--- config.mk ---
export PLATFORM = ihp-sg13g2
export DESIGN_NAME = sat_ctr_predictor_table_flat
export DESIGN_NICKNAME = d
export VERILOG_FILES = /design/src/rtl/sat_ctr_predictor_table_if.sv /design/src/rtl/sat_ctr_predictor_table.sv /design/src/flat_wrapper.sv
export SDC_FILE = /design/constraint.sdc
export NUM_CORES = 1
export LEC_CHECK = 0
export BUFFER_PORTS_ARGS = -buffer_cell sg13g2_buf_2
export CAP_MARGIN = 25
export CORE_MARGIN = 24
export CORE_UTILIZATION = 35
export DETAILED_ROUTE_END_ITERATION = 10
export PLACE_DENSITY = 0.59
export SLEW_MARGIN = 20
export SYNTH_ARGS = -nofsm -noshare
export SYNTH_HDL_FRONTEND = slang
export SYNTH_SLANG_ARGS = --single-unit
--- constraint.sdc ---
create_clock -name clk -period 2.35 [get_ports clk]
set_input_delay 0.235 -clock clk [delete_from_list [all_inputs] [get_ports clk]]
set_output_delay 0.235 -clock clk [all_outputs]
set_load 0.03 [all_outputs]
--- src/rtl/sat_ctr_predictor_table_if.sv ---
// -----------------------------------------------------------------------------
// sat_ctr_predictor_table_if
//   Groups the fetch-side lookup signals and the resolve-side update signals
//   of the saturating-counter predictor table.
//
//   Lookup  : request, req_pc -> prediction, pred_valid, pred_hist
//   Update  : result, upd_pc, upd_hist, taken, upd_pred
//   Stats   : mispredicts
//
//   master : the pipeline (fetch + branch resolution) driving the predictor
//   slave  : the predictor table itself
// -----------------------------------------------------------------------------
interface sat_ctr_predictor_table_if #(
  parameter int IDX_W  = 6,
  parameter int HIST_W = 6,
  parameter int STAT_W = 16
);
  logic              request;
  logic [IDX_W-1:0]  req_pc;
  logic              prediction;
  logic              pred_valid;
  logic [HIST_W-1:0] pred_hist;

  logic              result;
  logic [IDX_W-1:0]  upd_pc;
  logic [HIST_W-1:0] upd_hist;
  logic              taken;
  logic              upd_pred;

  logic [STAT_W-1:0] mispredicts;

  modport master (
    output request, req_pc,
    output result, upd_pc, upd_hist, taken, upd_pred,
    input  prediction, pred_valid, pred_hist, mispredicts
  );

  modport slave (
    input  request, req_pc,
    input  result, upd_pc, upd_hist, taken, upd_pred,
    output prediction, pred_valid, pred_hist, mispredicts
  );
endinterface

--- src/rtl/sat_ctr_predictor_table.sv ---
// -----------------------------------------------------------------------------
// sat_ctr_predictor_table
//   Table of 2^IDX_W saturating counters (CTR_W bits each) with a global
//   history register. Indexing is bimodal (pc) or gshare (pc ^ history),
//   chosen by GSHARE. Lookups have one cycle of latency; updates are applied
//   on the edge where result is high. A lookup and an update on the same edge
//   both see the table and history as they were before that edge; there is no
//   forwarding, even on a same-index collision.
//
//   Ports:
//     clk    - rising-edge clock
//     rst_n  - asynchronous active-low reset
//     bus    - slave side of sat_ctr_predictor_table_if:
//                request/req_pc          lookup strobe and pc index bits
//                prediction/pred_valid   registered direction, one-cycle valid
//                pred_hist               history used for the lookup
//                result/upd_pc/upd_hist  update strobe, pc and returned history
//                taken/upd_pred          resolved and predicted directions
//                mispredicts             saturating mispredict count
// -----------------------------------------------------------------------------
module sat_ctr_predictor_table #(
  parameter int CTR_W  = 2,
  parameter int IDX_W  = 6,
  parameter int HIST_W = 6,
  parameter int GSHARE = 1,
  parameter int STAT_W = 16
) (
  input  logic                     clk,
  input  logic                     rst_n,
  sat_ctr_predictor_table_if.slave bus
);

  localparam int DEPTH = 1 << IDX_W;

  // Weakly not-taken: MSB clear, all lower bits set.
  localparam logic [CTR_W-1:0]  CTR_INIT = CTR_W'((1 << (CTR_W - 1)) - 1);
  localparam logic [CTR_W-1:0]  CTR_MAX  = '1;
  localparam logic [CTR_W-1:0]  CTR_MIN  = '0;
  localparam logic [STAT_W-1:0] STAT_MAX = '1;

  logic [CTR_W-1:0]  ctr_q [DEPTH];
  logic [HIST_W-1:0] ghr_q;
  logic [STAT_W-1:0] mis_q;

  logic [IDX_W-1:0]  req_idx_p0;
  logic [IDX_W-1:0]  upd_idx_p0;
  logic [CTR_W-1:0]  upd_ctr_p0;
  logic [HIST_W-1:0] ghr_next_p0;
  logic              mispred_p0;

  logic              pred_p1;
  logic              vld_p1;
  logic [HIST_W-1:0] hist_p1;

  // History is narrower than or equal to the index, so it is zero-extended
  // before folding into the pc bits.
  function automatic logic [IDX_W-1:0] fold_idx(input logic [IDX_W-1:0]  pc,
                                                input logic [HIST_W-1:0] hist);
    if (GSHARE != 0) return pc ^ IDX_W'(hist);
    else             return pc;
  endfunction

  // Saturating step in the requested direction; never wraps at either end.
  function automatic logic [CTR_W-1:0] ctr_sat_step(input logic [CTR_W-1:0] c,
                                                    input logic             up);
    if (up) return (c == CTR_MAX) ? c : c + CTR_W'(1);
    else    return (c == CTR_MIN) ? c : c - CTR_W'(1);
  endfunction

  function automatic logic [STAT_W-1:0] stat_sat_inc(input logic [STAT_W-1:0] s);
    return (s == STAT_MAX) ? s : s + STAT_W'(1);
  endfunction

  // ---- p0: index formation, counter read and next-state computation ----
  assign req_idx_p0  = fold_idx(bus.req_pc, ghr_q);
  assign upd_idx_p0  = fold_idx(bus.upd_pc, bus.upd_hist);
  assign upd_ctr_p0  = ctr_sat_step(ctr_q[upd_idx_p0], bus.taken);
  // Dropping the top bit of {ghr, taken} shifts taken in; also covers HIST_W=1.
  assign ghr_next_p0 = HIST_W'({ghr_q, bus.taken});
  assign mispred_p0  = bus.upd_pred != bus.taken;

  // ---- p0 -> p1: table, history and statistics state ----
  always_ff @(posedge clk or negedge rst_n) begin
    if (!rst_n) begin
      for (int i = 0; i < DEPTH; i++) ctr_q[i] <= CTR_INIT;
    end else if (bus.result) begin
      ctr_q[upd_idx_p0] <= upd_ctr_p0;
    end
  end

  always_ff @(posedge clk or negedge rst_n) begin
    if (!rst_n) begin
      ghr_q <= '0;
    end else if (bus.result) begin
      ghr_q <= ghr_next_p0;
    end
  end

  always_ff @(posedge clk or negedge rst_n) begin
    if (!rst_n) begin
      mis_q <= '0;
    end else if (bus.result && mispred_p0) begin
      mis_q <= stat_sat_inc(mis_q);
    end
  end

  // ---- p0 -> p1: registered lookup result ----
  always_ff @(posedge clk or negedge rst_n) begin
    if (!rst_n) begin
      vld_p1  <= 1'b0;
      pred_p1 <= 1'b0;
      hist_p1 <= '0;
    end else begin
      vld_p1 <= bus.request;
      if (bus.request) begin
        pred_p1 <= ctr_q[req_idx_p0][CTR_W-1];
        hist_p1 <= ghr_q;
      end
    end
  end

  assign bus.prediction  = pred_p1;
  assign bus.pred_valid  = vld_p1;
  assign bus.pred_hist   = hist_p1;
  assign bus.mispredicts = mis_q;

endmodule

--- src/flat_wrapper.sv ---
// flat-port wrapper written by rule: the top's interface ports become plain ports
module sat_ctr_predictor_table_flat 
#(
  parameter int CTR_W  = 2,
  parameter int IDX_W  = 6,
  parameter int HIST_W = 6,
  parameter int GSHARE = 1,
  parameter int STAT_W = 16
)
  (clk, rst_n, bus_request, bus_req_pc, bus_result, bus_upd_pc, bus_upd_hist, bus_taken, bus_upd_pred, bus_prediction, bus_pred_valid, bus_pred_hist, bus_mispredicts);
  sat_ctr_predictor_table_if #(.IDX_W(IDX_W), .HIST_W(HIST_W), .STAT_W(STAT_W)) bus_i ();
  input  logic clk;
  input  logic rst_n;
  input wire logic [$bits(bus_i.request)-1:0] bus_request;
  input wire logic [$bits(bus_i.req_pc)-1:0] bus_req_pc;
  input wire logic [$bits(bus_i.result)-1:0] bus_result;
  input wire logic [$bits(bus_i.upd_pc)-1:0] bus_upd_pc;
  input wire logic [$bits(bus_i.upd_hist)-1:0] bus_upd_hist;
  input wire logic [$bits(bus_i.taken)-1:0] bus_taken;
  input wire logic [$bits(bus_i.upd_pred)-1:0] bus_upd_pred;
  output wire logic [$bits(bus_i.prediction)-1:0] bus_prediction;
  output wire logic [$bits(bus_i.pred_valid)-1:0] bus_pred_valid;
  output wire logic [$bits(bus_i.pred_hist)-1:0] bus_pred_hist;
  output wire logic [$bits(bus_i.mispredicts)-1:0] bus_mispredicts;
  assign bus_i.request = bus_request;
  assign bus_i.req_pc = bus_req_pc;
  assign bus_i.result = bus_result;
  assign bus_i.upd_pc = bus_upd_pc;
  assign bus_i.upd_hist = bus_upd_hist;
  assign bus_i.taken = bus_taken;
  assign bus_i.upd_pred = bus_upd_pred;
  assign bus_prediction = bus_i.prediction;
  assign bus_pred_valid = bus_i.pred_valid;
  assign bus_pred_hist = bus_i.pred_hist;
  assign bus_mispredicts = bus_i.mispredicts;
  sat_ctr_predictor_table #(.CTR_W(CTR_W), .IDX_W(IDX_W), .HIST_W(HIST_W), .GSHARE(GSHARE), .STAT_W(STAT_W)) u_core (.clk(clk), .rst_n(rst_n), .bus(bus_i));
endmodule
--- ihp-sg13g2_excerpts/config.mk ---
# Some lines of ihp-sg13g2/config.mk
# The design's config.mk overrides what is set with ?=.
export DONT_USE_CELLS += \
sg13g2_lgcp_1 \
sg13g2_sighold \
sg13g2_slgcp_1 \
sg13g2_dfrbp_2
export IO_PLACER_V ?= Metal2
export IO_PLACER_H ?= Metal3
export MIN_ROUTING_LAYER    ?= Metal2
export MAX_ROUTING_LAYER    ?= Metal5
--- ihp-sg13g2_excerpts/tech.lef ---
# Some lines of ihp-sg13g2/lef/sg13g2_tech.lef
LAYER Metal1
  TYPE ROUTING ;
  DIRECTION HORIZONTAL ;
  PITCH 0.42 ;
  WIDTH 0.16 ;
END Metal1
LAYER Metal2
  TYPE ROUTING ;
  DIRECTION VERTICAL ;
  PITCH 0.48 ;
  WIDTH 0.20 ;
END Metal2
LAYER Metal3
  TYPE ROUTING ;
  DIRECTION HORIZONTAL ;
  PITCH 0.42 ;
  WIDTH 0.20 ;
END Metal3
LAYER Metal4
  TYPE ROUTING ;
  DIRECTION VERTICAL ;
  PITCH 0.48 ;
  WIDTH 0.20 ;
END Metal4
LAYER Metal5
  TYPE ROUTING ;
  DIRECTION HORIZONTAL ;
  PITCH 0.42 ;
  WIDTH 0.20 ;
END Metal5
# Some lines of ihp-sg13g2/lef/sg13g2_stdcell.lef
SITE CoreSite
  CLASS CORE ;
  SIZE 0.48 BY 3.78 ;
END CoreSite
--- ihp-sg13g2_excerpts/setRC.tcl ---
# Some lines of ihp-sg13g2/setRC.tcl
# kohm/um and pF/um, for estimates until the routed wires are extracted.
set_layer_rc -layer Metal2 -resistance 2.53519E-03 -capacitance 1.69121E-04
set_layer_rc -layer Metal3 -resistance 1.54329E-03 -capacitance 1.82832E-04
set_layer_rc -layer Metal4 -resistance 6.31424E-04 -capacitance 1.66454E-04
set_layer_rc -layer Metal5 -resistance 6.84051E-04 -capacitance 8.57431E-05
set_wire_rc -signal -resistance 2.07259E-03 -capacitance 1.73072E-04
set_wire_rc -clock -resistance 2.48603E-03 -capacitance 1.44812E-04
--- ihp-sg13g2_excerpts/cells.lib ---
/* Excerpt of the cell library that the flow read, with its values unchanged. It holds, for a
   selection of cell families, the type with the most instances after synthesis (run 1). Some cells
   of the worst setup path after layout (run 1) are included. Delay tables are given for some arcs
   of that path. Of an arc's conditions, only those that set its delay on the path are kept. Other
   cells, attributes and tables are omitted. */
/* ihp-sg13g2/lib/sg13g2_stdcell_typ_1p20V_25C.lib */
library (sg13g2_stdcell_typ_1p20V_25C) {
  delay_model : table_lookup;
  capacitive_load_unit (1,pf);
  leakage_power_unit : "1pW";
  time_unit : "1ns";
  voltage_unit : "1V";
  nom_temperature : 25;
  nom_voltage : 1.2;
  operating_conditions (sg13g2_stdcell_typ_1p20V_25C) {
    process : 1;
    temperature : 25;
    voltage : 1.2;
  }
  lu_table_template (TIMING_DELAY_7x7ds1) {
    variable_1 : input_net_transition;
    variable_2 : total_output_net_capacitance;
  }
  cell (sg13g2_a22oi_1) {
    area : 10.8486;
    cell_leakage_power : 138.865;
    pin (Y) {
      direction : "output";
      function : "!((A1*A2)+(B1*B2))";
    }
    pin (A1) {
      direction : "input";
      capacitance : 0.00310361;
    }
    pin (A2) {
      direction : "input";
      capacitance : 0.00309569;
    }
    pin (B1) {
      direction : "input";
      capacitance : 0.00303787;
    }
    pin (B2) {
      direction : "input";
      capacitance : 0.00301539;
    }
  }
  cell (sg13g2_buf_8) {
    area : 23.5872;
    pin (X) {
      direction : "output";
      function : "A";
      timing () {
        related_pin : "A";
        timing_sense : positive_unate;
        timing_type : combinational;
        cell_rise (TIMING_DELAY_7x7ds1) {
          index_1 ("0.0186, 0.0966, 0.174, 0.3294, 0.6408, 1.263, 2.5074");
          index_2 ("0.001, 0.1872, 0.312, 0.5184, 0.864, 1.44, 2.4");
          values ( \
            "0.0558704, 0.128711, 0.172578, 0.244419, 0.365035, 0.565099, 0.898737", \
            "0.0936785, 0.167695, 0.211413, 0.283443, 0.403843, 0.604508, 0.938082", \
            "0.118276, 0.194256, 0.23788, 0.309986, 0.430223, 0.630608, 0.964049", \
            "0.153844, 0.234287, 0.277558, 0.348997, 0.468887, 0.668695, 1.00243", \
            "0.202884, 0.292883, 0.335451, 0.406911, 0.526009, 0.725633, 1.05896", \
            "0.269509, 0.377137, 0.419155, 0.489546, 0.608051, 0.806617, 1.13888", \
            "0.359444, 0.487487, 0.536873, 0.606497, 0.725066, 0.923544, 1.25452" \
          );
        }
      }
    }
    pin (A) {
      direction : "input";
      capacitance : 0.00856578;
    }
  }
  cell (sg13g2_dfrbpq_1) {
    area : 48.9888;
    cell_leakage_power : 510.516;
    pin (Q) {
      direction : "output";
      function : "IQ";
    }
    pin (CLK) {
      direction : "input";
      capacitance : 0.00276968;
    }
    pin (D) {
      direction : "input";
      capacitance : 0.00141962;
    }
    pin (RESET_B) {
      direction : "input";
      capacitance : 0.00508666;
    }
    ff (IQ,IQN) {
      clear : "RESET_B'";
      clocked_on : "CLK";
      next_state : "D";
    }
  }
  cell (sg13g2_inv_1) {
    area : 5.4432;
    cell_leakage_power : 63.0032;
    pin (Y) {
      direction : "output";
      function : "!(A)";
    }
    pin (A) {
      direction : "input";
      capacitance : 0.00286745;
    }
  }
  cell (sg13g2_mux4_1) {
    area : 38.1024;
    pin (X) {
      direction : "output";
      function : "(A0*(!S0*!S1))+(A1*(S0*!S1))+(A2*(!S0*S1))+(A3*(S0*S1))";
      timing () {
        related_pin : "S1";
        timing_sense : negative_unate;
        timing_type : combinational;
        when : "(A1 * !A3 * S0)";
        cell_fall (TIMING_DELAY_7x7ds1) {
          index_1 ("0.0186, 0.0966, 0.174, 0.3294, 0.6408, 1.263, 2.5074");
          index_2 ("0.001, 0.0234, 0.039, 0.0648, 0.108, 0.18, 0.3");
          values ( \
            "0.107335, 0.187315, 0.227219, 0.287446, 0.384481, 0.543866, 0.80927", \
            "0.141587, 0.220567, 0.259993, 0.320431, 0.41745, 0.577123, 0.842188", \
            "0.163688, 0.241839, 0.280922, 0.340915, 0.43775, 0.597449, 0.862538", \
            "0.193455, 0.271671, 0.310707, 0.370411, 0.466713, 0.625629, 0.890644", \
            "0.236047, 0.31412, 0.353356, 0.413523, 0.509486, 0.668014, 0.932278", \
            "0.292444, 0.372149, 0.411528, 0.471952, 0.568564, 0.727565, 0.991569", \
            "0.370403, 0.45045, 0.490468, 0.551979, 0.650204, 0.811769, 1.07779" \
          );
        }
      }
    }
    pin (A0) {
      direction : "input";
      capacitance : 0.0027824;
    }
    pin (A1) {
      direction : "input";
      capacitance : 0.00275974;
    }
    pin (A2) {
      direction : "input";
      capacitance : 0.00278105;
    }
    pin (A3) {
      direction : "input";
      capacitance : 0.00284281;
    }
    pin (S0) {
      direction : "input";
      capacitance : 0.00824878;
    }
    pin (S1) {
      direction : "input";
      capacitance : 0.00501805;
    }
  }
  cell (sg13g2_nand2_1) {
    area : 7.2576;
    cell_leakage_power : 81.2456;
    pin (Y) {
      direction : "output";
      function : "!(A*B)";
    }
    pin (A) {
      direction : "input";
      capacitance : 0.00288593;
    }
    pin (B) {
      direction : "input";
      capacitance : 0.00297812;
    }
  }
}
Word-level counts from Yosys, hierarchy flattened
Index checks and enable logic that the tools add are counted.
Operators by class
  add/sub/neg operators: 3
  order comparisons: 3
  eq/ne operators: 3
  multiplexer cells: 12
  bitwise gates (word level): 5
  reductions and logical operators: 4
Operator list (number)
  $bwmux W128: 1
  $bmux W2 S6: 2
  $add A16 B1 Y16 const B: 1
  $eq A16 B16 Y1 const B: 1
  $mux W2: 8
  $ge A7 B7 Y1 const B: 2
  $not A6 Y7: 2
  $demux W2 S6: 1
  $xor A6 B6 Y6: 2
  $lt A7 B1 Y1 const B: 1
  $add A2 B1 Y2 const B: 1
  $eq A2 B2 Y1 const B: 1
  $logic_and A1 B1 Y1: 2
  $logic_not A2 Y1: 1
  $reduce_and A2 Y1: 1
  $sub A2 B1 Y2 const B: 1
  $ne A1 B1 Y1: 1
  $not A1 Y1: 1
Word-level totals
  register bits: 158

Longest topological paths before layout
Gate-level depths: netlist (run 1).
  depth in word-level cells: 9
  mapped depth: 13
  mapped depth without buffers: 8

Least setup slack after synthesis (run 1)
OpenSTA, ideal clock, no wires.
  path type: input -> register
  from: in bus_upd_pc[1]
  to: reg u_core.ctr_q[81] (netlist name)
  setup time: 0.127 ns
  arrival: 1.736 ns
  data required time: 2.223 ns
  setup slack: 0.487 ns
  stages on the path: 11
  buffers on the path: 3
  cell sequence: xnor2_1 -> mux4_1 -> mux2_1 -> a22oi_1 -> o21ai_1 -> or4_1 -> buf_1 -> o21ai_1 -> buf_8 -> buf_16 -> a22oi_1
Between the ends
  word-level cells in the longest chain between the ends: 9
Ends and longest elaborated chain
  start, declared: RTL line flat_wrapper.sv:17  | input wire logic [$bits(bus_i.upd_pc)-1:0] bus_upd_pc;
  $xor A6 B6 Y6 (*): RTL line sat_ctr_predictor_table.sv:59  | if (GSHARE != 0) return pc ^ IDX_W'(hist);
  $not A6 Y7 (implied by the code) (*): RTL line sat_ctr_predictor_table.sv:77, sat_ctr_predictor_table.sv:87
  $bmux W2 S6: RTL line sat_ctr_predictor_table.sv:77  | assign upd_ctr_p0 = ctr_sat_step(ctr_q[upd_idx_p0], bus.taken);
  $mux W2 (implied by the code) (2 in series): RTL line sat_ctr_predictor_table.sv:77
  $sub A2 B1 Y2 (tied with other cells): RTL line sat_ctr_predictor_table.sv:67  | else return (c == CTR_MIN) ? c : c - CTR_W'(1);
  $mux W2 (on tied branches): RTL line sat_ctr_predictor_table.sv:67, sat_ctr_predictor_table.sv:66
  $mux W2: RTL line sat_ctr_predictor_table.sv:66  | if (up) return (c == CTR_MAX) ? c : c + CTR_W'(1);
  $bwmux W128 (*): RTL line sat_ctr_predictor_table.sv:87  | ctr_q[upd_idx_p0] <= upd_ctr_p0;
  end signal, assigned by index: RTL line sat_ctr_predictor_table.sv:87
  end, declared: RTL line sat_ctr_predictor_table.sv:41  | logic [CTR_W-1:0] ctr_q [DEPTH];
Every way passes the cells marked *; elsewhere a longest branch is shown, timed or not. The select of a mux whose other input is x is not followed.
A chain may end at the register's enable or synchronous reset.

Worst setup path after layout (run 1)
  from: in bus_upd_pc[2]
  to: reg u_core.ctr_q[123] (netlist name)
The elaborated chain is that of the path after synthesis.

The excerpt's cells in the synthesized netlist (run 1)
Cells by type
  dfrbpq_1: number 158, area of all instances 7740.2 µm²
  a22oi_1: number 138, area of all instances 1497.1 µm²
  inv_1: number 129, area of all instances 702.2 µm²
  nand2_1: number 79, area of all instances 573.4 µm²
  mux4_1: number 42, area of all instances 1600.3 µm²
  buf_8: number 18, area of all instances 424.6 µm²
  other types (25): number 336, area of all instances 3824.8 µm²
  all cells: number 900, area of all instances 16362.5 µm²

Slew, load and delay along the final worst setup path (run 1)
With extracted wires. A load is pins plus wire; the timer also models wire resistance, so a delay can differ from the table's value at that load.
Launch
  path type: input -> register
  arrival at the input port: 0.2350 ns
Arc by arc
  buf_2: arc A to X, edges rise to rise, wire delay to the input 0.0001 ns, slew at the input 0.0001 ns, output load 0.0140 pF, arc delay 0.0669 ns
  xor2_1: arc A to X, edges rise to rise, wire delay to the input 0.0001 ns, slew at the input 0.0382 ns, output load 0.0091 pF, arc delay 0.1294 ns
  buf_8: arc A to X, edges rise to rise, wire delay to the input 0.0000 ns, slew at the input 0.0999 ns, output load 0.0729 pF, arc delay 0.1215 ns
  buf_1: arc A to X, edges rise to rise, wire delay to the input 0.0038 ns, slew at the input 0.0510 ns, output load 0.0440 pF, arc delay 0.1862 ns
  mux4_1: arc S1 to X, edges rise to fall, wire delay to the input 0.0007 ns, slew at the input 0.1841 ns, output load 0.0064 pF, arc delay 0.1846 ns
  nand2_1: arc B to Y, edges fall to rise, wire delay to the input 0.0001 ns, slew at the input 0.0473 ns, output load 0.0040 pF, arc delay 0.0452 ns
  o21ai_1: arc B1 to Y, edges rise to fall, wire delay to the input 0.0000 ns, slew at the input 0.0554 ns, output load 0.0203 pF, arc delay 0.1294 ns
  a221oi_1: arc A2 to Y, edges fall to rise, wire delay to the input 0.0006 ns, slew at the input 0.1597 ns, output load 0.0048 pF, arc delay 0.1998 ns
  nand4_1: arc C to Y, edges rise to fall, wire delay to the input 0.0000 ns, slew at the input 0.1314 ns, output load 0.0163 pF, arc delay 0.2396 ns
  o21ai_1: arc A2 to Y, edges fall to rise, wire delay to the input 0.0002 ns, slew at the input 0.2096 ns, output load 0.0125 pF, arc delay 0.2110 ns
  buf_2: arc A to X, edges rise to rise, wire delay to the input 0.0000 ns, slew at the input 0.1748 ns, output load 0.0513 pF, arc delay 0.1965 ns
  buf_1: arc A to X, edges rise to rise, wire delay to the input 0.0011 ns, slew at the input 0.1123 ns, output load 0.0403 pF, arc delay 0.2005 ns
  a22oi_1: arc B1 to Y, edges rise to fall, wire delay to the input 0.0010 ns, slew at the input 0.1695 ns, output load 0.0037 pF, arc delay 0.0941 ns
End of the path
  arrival: 2.2473 ns
  data required time: 2.5894 ns
  setup slack: 0.3421 ns

==> results of run 1 <==
## worst max path at each step
| stage | end | from | cells after the start | slack [ns] |
|---|---|---|---|---|
| 2_1_floorplan | u_core.ctr_q[81]$_DFFE_PN0P_ | bus_upd_pc[1] | 11 | 0.49 |
| 5_1_grt | u_core.ctr_q[126]$_DFFE_PN1P_ | bus_upd_pc[2] | 14 | 0.21 |
| 3_5_place_dp | u_core.ctr_q[18]$_DFFE_PN1P_ | bus_upd_pc[2] | 14 | 0.03 |
| 4_1_cts | u_core.ctr_q[18]$_DFFE_PN1P_ | bus_upd_pc[2] | 14 | 0.41 |
| 3_3_place_gp | u_core.ctr_q[30]$_DFFE_PN1P_ | bus_upd_pc[2] | 14 | 0.06 |
| 6_report | u_core.ctr_q[123]$_DFFE_PN0P_ | bus_upd_pc[2] | 13 | 0.34 |
## registers in the layout, indices dropped and copies added, names as in the netlist
register	flops
u_core.bus.prediction	1
u_core.bus.pred_hist	6
u_core.bus.pred_valid	1
u_core.ctr_q	128
u_core.ghr_q	6
u_core.bus.mispredicts	16
## logic make-up after synthesis
family | Yosys count | synth area share (%)
buffers and inverters | 200 | 11.2
xor gates and xnor gates | 34 | 3.02
AOI/OAI and AO/OA | 297 | 18.3
muxes | 72 | 13.1
DFF | 158 | 47.3
and+or+nand+nor | 139 | 7.09
## metal layers
layer   up-vias  track usage (%)
Metal1     3757                -
Metal2     3449             15.5
Metal3      202             11.9
Metal4        0           0.0435
Metal5        -                0
## cell type report
cell class	count	area, sq um
sequential	158	7740
inverter	129	702
multi-input combinational	542	6800
clock buffer	49	1500
fill	2767	27200
timing repair buffer	204	1800
clock inverter	2	10.9
## power by group through the flow
stage | Combinational [mW] | Clock (mW) | Sequential [mW]
floorplan | 1.67 | 0 | 4.91
global placement | 2.19 | 0 | 4.93
detailed placement | 2.21 | 0 | 4.94
CTS | 2.22 | 2.96 | 4.91
global route | 2.44 | 3.09 | 4.98
finish | 2.24 | 2.93 | 4.91
## worst register-to-register path: cells and delay by family, from the launching register on
family / cells / stage delay, ns
flops: 1 / 0.17
compound gates: 4 / 0.64
buf+inv: 3 / 0.44
mux: 1 / 0.20
simple gates: 2 / 0.29
## cell usage in the layout (no fill, tap or decap), drive strengths merged, types with 3 or more instances in the layout
cell type  count
inv          131
and2           3
nor2          13
nand2         79
o21ai         15
a21oi        132
mux2          30
a221oi         6
dfrbpq       158
a22oi        138
nor3          19
a21o           6
mux4          42
nand3         14
xor2          15
buf          253
xnor2         19
==> flow_summary.ini, run 1 <==
[setup_path]
end_kind = flop
worstPathRequired_ns = 2.59
cp.arrival_ns = 2.25
rr_endpoint = u_core.ctr_q[123]$_DFFE_PN0P_
r2r_cells = 10
slowest_stage = nand4_1
slowest_delay_ns = 0.24
critPathBufInv = 5
crit_path_max_fanout = 8
r2r-start = u_core.ctr_q[18]$_DFFE_PN1P_
cp_top_family = buffers and inverters
cp_cell_sequence = buf_2 > xor2_1 > buf_8 > buf_1 > mux4_1 > nand2_1 > o21ai_1 > a221oi_1 > nand4_1 > o21ai_1 > buf_2 > buf_1 > a22oi_1
reg2reg_slack_ns = 0.49
critPathKind = in -> reg
crit_path_start_kind = primary input

[power_and_ir_drop]
leakage_nw = 1820
power_mw = 10.1
ir_drop_mv = 13.2
internal-power_mw = 7.63
p_sw_mw = 2.46
clkPwrFrac_pct = 29.1
power_frac_comb_pct = 22.2
swShare_pct = 24.4
seqPwrFrac_pct = 48.7
p_per_area_nw_per_um2 = 544

[logic_synthesis]
synth_top_area_share_pct = 47.3
syn_nets = 924
yosysTopAreaCell = dfrbpq_1
yosys_warnings = 1
synthCells = 900
yosys-top-cells-count = 158 x dfrbpq_1, 138 x a22oi_1, 132 x a21oi_1
seq_area_frac_synth_pct = 47.3
ys.flop_type = dfrbpq_1
yosysMostFrequentCell = dfrbpq_1
ys_ff_latch = 158
ys_top_cells_by_area = dfrbpq_1 47%, mux4_1 9.8%, a22oi_1 9.1%
avgSynthCellArea_sq_um = 18.2
synthDistinctLibCells = 31
syn_area_sq_um = 16400

[die]
dieArea_sq_um = 69800
io_pins = 48
core_sq_um = 45700
start_util_pct = 35.8
fp.dieW_um = 264
taps = 0
num_rows = 56
die-height_um = 264

[timing]
rsz0062_at_grt = no
relSlewSlack_pct = 78.5
setup_viol = 0
setup_ws_ns = 0.342
fin_tns_setup_ns = 0
fin_crit_sh_pct = 85.4
worst_pin_slew_ns = 0.539
holdWs_ns = 0.0394
fin_crit_ns = 2.01
hold_violations = 0
slew_viol_final = 0
finClkSkew_ns = 0.00796
max_freq_mhz = 498
drv_fanout = 1

[final_layout]
nNetsFinal = 1108
stdcell_area_sq_um = 18600
n_antenna_cell = 0
syn2layout_area_growth_pct = 13.4
finalNonFillerCells = 1084
drive_gt1_share_pct = 12.6
utilization_pct = 40.6

[routing]
vias = 7408
drc = 0
drt-vias-per-instance = 6.83
drtIter0Drc = 410
wl_metal2_um = 17000
wl_metal4_um = 1180
ant_nets = 0
wl_per_cell_um = 32.6
first_pass_iters = 4
finalWirelength_um = 35300
route.metal3.wl_um = 17100
top_layer = Metal4

[placed_design]
placed_area_sq_um = 17000
dp_worst_setup_slack_ns = 0.0277
port_buffers = 47
dpl.hpwl_um = 27500
dp.cells = 1033
gp_congestion = 0.530

[clock_tree]
tritoncts = built
numCtsBuffers = 49
hold_buffers = 0
insertion_delay_ns = 0.37
cts.reportedPaths.clkPinSlew_ns = 0.03
cts_root_buffer = buf_8
cts_setup_buffers = 0
cts_resized = 0
clk_path_buf_depth = 3
cts.sinks = 158
htreeDepth = 5

[job]
max-cap-violations = 0

[hold_path]
hold_class = in -> reg
hold_depth = 1
min_to = u_core.bus.pred_valid$_DFF_PN0_
min-delay-start = bus_request

[run_status]
violations = max-fanout violations
status = complete, but fails checks

[grt]
grt_pass1_vias = 7575
grt_pass1_wl_um = 54100
grt_start_max_net_pins = 17
grt_use_total_pct = 6.77
antenna_found_initial = 0
grt_overflow = 0
(Power assumes the default switching activity.)
==> run 2, diff against run 1 <==
Clock period 2.35 ns to 2.4 ns, I/O delays scaled along.
==> flow_summary.ini, run 2 (synthesized netlist as in run 1, its figures left out) <==
[run_status]
status = complete, but fails checks
violations = max-fanout violations

[placed_design]
gp_congestion = 0.527
dpl.hpwl_um = 26900
dp_worst_setup_slack_ns = -0.0453
dp.cells = 1029
port_buffers = 47

[setup_path]
reg2reg_slack_ns = 0.46
rr_endpoint = u_core.ctr_q[80]$_DFFE_PN1P_
r2r_cells = 12
cp.arrival_ns = 2.35
end_kind = flop
worstPathRequired_ns = 2.63
crit_path_start_kind = primary input
cp-startpoint = bus_upd_pc[2]
critPathKind = in -> reg
r2r-start = u_core.ctr_q[110]$_DFFE_PN1P_
crit_path_max_fanout = 8

[clock_tree]
cts_setup_buffers = 0
clk_path_buf_depth = 3
hold_buffers = 0
cts_resized = 0
tritoncts = built
htreeDepth = 5
cts.reportedPaths.clkPinSlew_ns = 0.02
cts_root_buffer = buf_8
cts.sinks = 158
insertion_delay_ns = 0.37
numCtsBuffers = 49

[grt]
grt_overflow = 0
grt_use_total_pct = 6.67
antenna_found_initial = 0
grt_pass1_wl_um = 52900
grt_start_max_net_pins = 17
grt_pass1_vias = 7514

[power_and_ir_drop]
p_per_area_nw_per_um2 = 533
ir_drop_mv = 5.32
leakage_nw = 1820

[timing]
finClkSkew_ns = 0.00688
worst_pin_slew_ns = 0.548
rsz0062_at_grt = no
fin_crit_sh_pct = 88.3
drv_fanout = 1
hold_violations = 0
slew_viol_final = 0
setup_ws_ns = 0.281
relSlewSlack_pct = 78.1
setup_viol = 0
fin_crit_ns = 2.12
max_freq_mhz = 472

[routing]
wl_metal2_um = 16600
wl_metal4_um = 1670
top_layer = Metal5
drtIter0Drc = 492
wl_per_cell_um = 32.6
ant_nets = 0
vias = 7464
drc = 0
route.metal3.wl_um = 16900
drt-vias-per-instance = 6.91
first_pass_iters = 5
finalWirelength_um = 35200

[final_layout]
regMostFlops = u_core.ctr_q
largest_register_ffs = 128
finalNonFillerCells = 1080
drive_gt1_share_pct = 12.6
final_common_cell = dfrbpq_1
nNetsFinal = 1104
n_antenna_cell = 0
final_cell_mix = 158 x dfrbpq_1, 138 x a22oi_1, 132 x a21oi_1, 131 x inv_1, 119 x buf_1
syn2layout_area_growth_pct = 13.2

[hold_path]
hold_class = in -> reg
hold_depth = 1
min-delay-start = bus_request
min_to = u_core.bus.pred_valid$_DFF_PN0_

[die]
taps = 0
die-height_um = 264
dieArea_sq_um = 69800
fp.dieW_um = 264
core_sq_um = 45700
num_rows = 56
io_pins = 48
start_util_pct = 35.8

[job]
max-cap-violations = 0
[run 2: changes by cell type in the layout (fill, tap and decap cells not counted), sizes merged]
cell,change
buf,-4
[run 2: layer usage]
layer / track usage, % / vias to the layer above
Metal1: - / 3751
Metal2: 15.2 / 3487
Metal3: 11.5 / 224
Metal4: 0.286 / 2
Metal5: 0 / -
[run 2: layout make-up]
| cell class | count | area [sq um] |
|---|---|---|
| Timing Repair Buffer | 200 | 1770 |
| Clock inverter | 2 | 10.9 |
| Fill cell | 2774 | 27200 |
| Multi-Input combinational cell | 542 | 6800 |
| Clock buffer | 49 | 1500 |
| Sequential cell | 158 | 7740 |
| Inverter | 129 | 702 |
[run 2: worst max-delay path by stage]
stage                                   end  slack [ns]
2_1_floorplan  u_core.ctr_q[81]$_DFFE_PN0P_        0.53
3_3_place_gp   u_core.ctr_q[42]$_DFFE_PN1P_        0.03
3_5_place_dp   u_core.ctr_q[80]$_DFFE_PN1P_       -0.05
4_1_cts        u_core.ctr_q[80]$_DFFE_PN1P_        0.34
5_1_grt        u_core.ctr_q[80]$_DFFE_PN1P_        0.17
6_report       u_core.ctr_q[80]$_DFFE_PN1P_        0.28
[run 2: metrics by stage]
step | util [%] | total power, mW | cell area [sq um] | hold WS (ns) | setup TNS (ns)
global route | 40.5 | 10.3 | 18500 | 0.00742 | 0
finish | 40.5 | 9.87 | 18500 | 0.0378 | 0
detailed placement | 37.2 | 7.00 | 17000 | 0.287 | -0.508
global placement | 37.2 | 6.98 | 17000 | 0.283 | 0
floorplan | - | 6.44 | 16400 | 0.272 | 0
CTS | 40.5 | 9.88 | 18500 | 0.00406 | 0
[run 2: power by group]
group	internal [mW]	switching (mW)
clock network	1.98	0.889
registers	4.51	0.304
logic	0.988	1.20
[run 2: critical path, stage by stage]
cell,delay [ns]
buf_2,0.06
xor2_1,0.13
buf_8,0.13
buf_8,0.10
buf_1,0.12
mux4_1,0.16
nand2_1,0.04
o21ai_1,0.13
a221oi_1,0.20
nand4_1,0.25
buf_1,0.20
buf_8,0.12
buf_1,0.07
buf_1,0.14
a21oi_1,0.12
a22oi_1,0.10
==> run 3, diff against run 2 <==
Settings changed: BUFFER_PORTS_ARGS -buffer_cell sg13g2_buf_2 to -buffer_cell sg13g2_buf_4, RECOVER_POWER from default to 100.
Clock period 2.4 ns to 2.2 ns, I/O delays scaled along.
==> flow_summary.ini, run 3 (synthesized netlist as in run 1, its figures left out) <==
[die]
taps = 0
num_rows = 56
io_pins = 48
die-height_um = 264
core_sq_um = 45700
start_util_pct = 35.8
fp.dieW_um = 264
dieArea_sq_um = 69800

[timing]
fin_crit_sh_pct = 90.4
slew_viol_final = 0
max_freq_mhz = 503
finClkSkew_ns = 0.00674
setup_viol = 0
fin_crit_ns = 1.99
relSlewSlack_pct = 80.0
worst_pin_slew_ns = 0.502
hold_violations = 0
drv_fanout = 1
rsz0062_at_grt = no
setup_ws_ns = 0.212

[clock_tree]
cts.sinks = 158
cts_root_buffer = buf_8
clk_path_buf_depth = 3
numCtsBuffers = 49
insertion_delay_ns = 0.37
cts_setup_buffers = 0
cts.reportedPaths.clkPinSlew_ns = 0.03
htreeDepth = 5
cts_resized = 0
hold_buffers = 1
tritoncts = built

[final_layout]
multiInputGateArea_sq_um = 6800
n_antenna_cell = 0
regMostFlops = u_core.ctr_q
drive_gt1_share_pct = 10.4
final_common_cell = dfrbpq_1
syn2layout_area_growth_pct = 14.8
final_cell_mix = 158 x dfrbpq_1, 150 x buf_1, 138 x a22oi_1, 132 x a21oi_1, 131 x inv_1
finalNonFillerCells = 1089
largest_register_ffs = 128
nNetsFinal = 1113
fill_cells = 2770
regArea_sq_um = 7740

[setup_path]
crit_path_max_fanout = 8
worstPathRequired_ns = 2.43
reg2reg_slack_ns = 0.29
cp.arrival_ns = 2.22
end_kind = flop
critPathKind = in -> reg
crit_path_start_kind = primary input

[grt]
antenna_found_initial = 0
grt_overflow = 0
grt_use_total_pct = 6.89
grt_pass1_vias = 7638
grt_start_max_net_pins = 17
grt_pass1_wl_um = 54900

[placed_design]
dpl.hpwl_um = 27900
dp_worst_setup_slack_ns = -0.0714
gp_congestion = 0.528
dp.cells = 1037
port_buffers = 47

[power_and_ir_drop]
p_sw_mw = 2.65
ir_drop_mv = 13.6
internal-power_mw = 8.18
seqPwrFrac_pct = 48.4
p_per_area_nw_per_um2 = 577
power_frac_comb_pct = 22.7
swShare_pct = 24.5
leakage_nw = 1810
clkPwrFrac_pct = 28.9

[routing]
route.metal3.wl_um = 17500
vias = 7500
first_pass_iters = 4
drc = 0
ant_nets = 0
wl_per_cell_um = 33.2
wl_metal4_um = 1390
drtIter0Drc = 522
finalWirelength_um = 36100
drt-vias-per-instance = 6.89
wl_metal2_um = 17200

[run_status]
status = complete, but fails checks
violations = max-fanout violations

[hold_path]
hold_class = in -> reg

[job]
max-cap-violations = 0
-- run 3: cell types whose count changed in the layout (fill, tap and decap cells not counted), sizes merged --
cell and delta:
dlygate4sd3 +1, buf +8
-- run 3: worst max-delay path, stage by stage --
cell      delay (ns)
buf_1           0.08
xor2_1          0.14
buf_8           0.12
buf_8           0.11
mux4_1          0.23
mux2_1          0.12
and2_1          0.08
a221oi_1        0.09
nand4_1         0.25
o21ai_1         0.22
buf_8           0.14
buf_1           0.11
buf_1           0.19
a22oi_1         0.11
-- run 3: routing by layer --
metal / vias up / share of wire (%) / track usage (%)
Metal3: 222 / 49 / 12.1
Metal4: 4 / 3.8 / 0.124
Metal2: 3506 / 48 / 15.6
Metal1: 3768 / - / -
Metal5: - / 0.017 / 0
-- run 3: power groups by stage --
stage / clock (mW) / sequential, mW / combinational (mW)
4_1_cts: 3.15 / 5.25 / 2.52
6_report: 3.13 / 5.24 / 2.46
5_1_grt: 3.28 / 5.31 / 2.68
3_3_place_gp: 0 / 5.27 / 2.49
3_5_place_dp: 0 / 5.28 / 2.51
2_1_floorplan: 0 / 5.24 / 1.78
-- run 3: path summary, 6_finish.rpt --
check	from	to	cells past startpoint
max in group asynchronous	rst_n	u_core.bus.mispredicts[10]$_DFFE_PN0P_	4
hold / removal	bus_taken	u_core.ghr_q[0]$_DFFE_PN0P_	2
setup / recovery	bus_upd_pc[1]	u_core.ctr_q[8]$_DFFE_PN1P_	14
min in group asynchronous	rst_n	u_core.ctr_q[13]$_DFFE_PN0P_	2
hold reg to reg	u_core.bus.mispredicts[11]$_DFFE_PN0P_	u_core.bus.mispredicts[11]$_DFFE_PN0P_	1
setup reg to reg	u_core.ctr_q[110]$_DFFE_PN1P_	u_core.ctr_q[8]$_DFFE_PN1P_	11
-- run 3: through the flow --
step           power, mW  instance area (sq um)  utilization (%)  TNS [ns]  hold WS (ns)
2_1_floorplan       7.02                  16400                -         0         0.252
3_3_place_gp        7.76                  17500             38.3         0         0.282
3_5_place_dp        7.78                  17500             38.3    -0.495         0.284
4_1_cts             10.9                  19000             41.6         0        0.0382
5_1_grt             11.3                  18800             41.1         0        0.0349
6_report            10.8                  18800             41.1         0        0.0712
-- run 3: cell type report --
type,count,area share [%]
sequential,158,41.2
multi-input combinational,542,36.2
timing repair buffer,209,10.8
clock buffer,49,8.01
inverter,129,3.74
clock inverter,2,0.0579
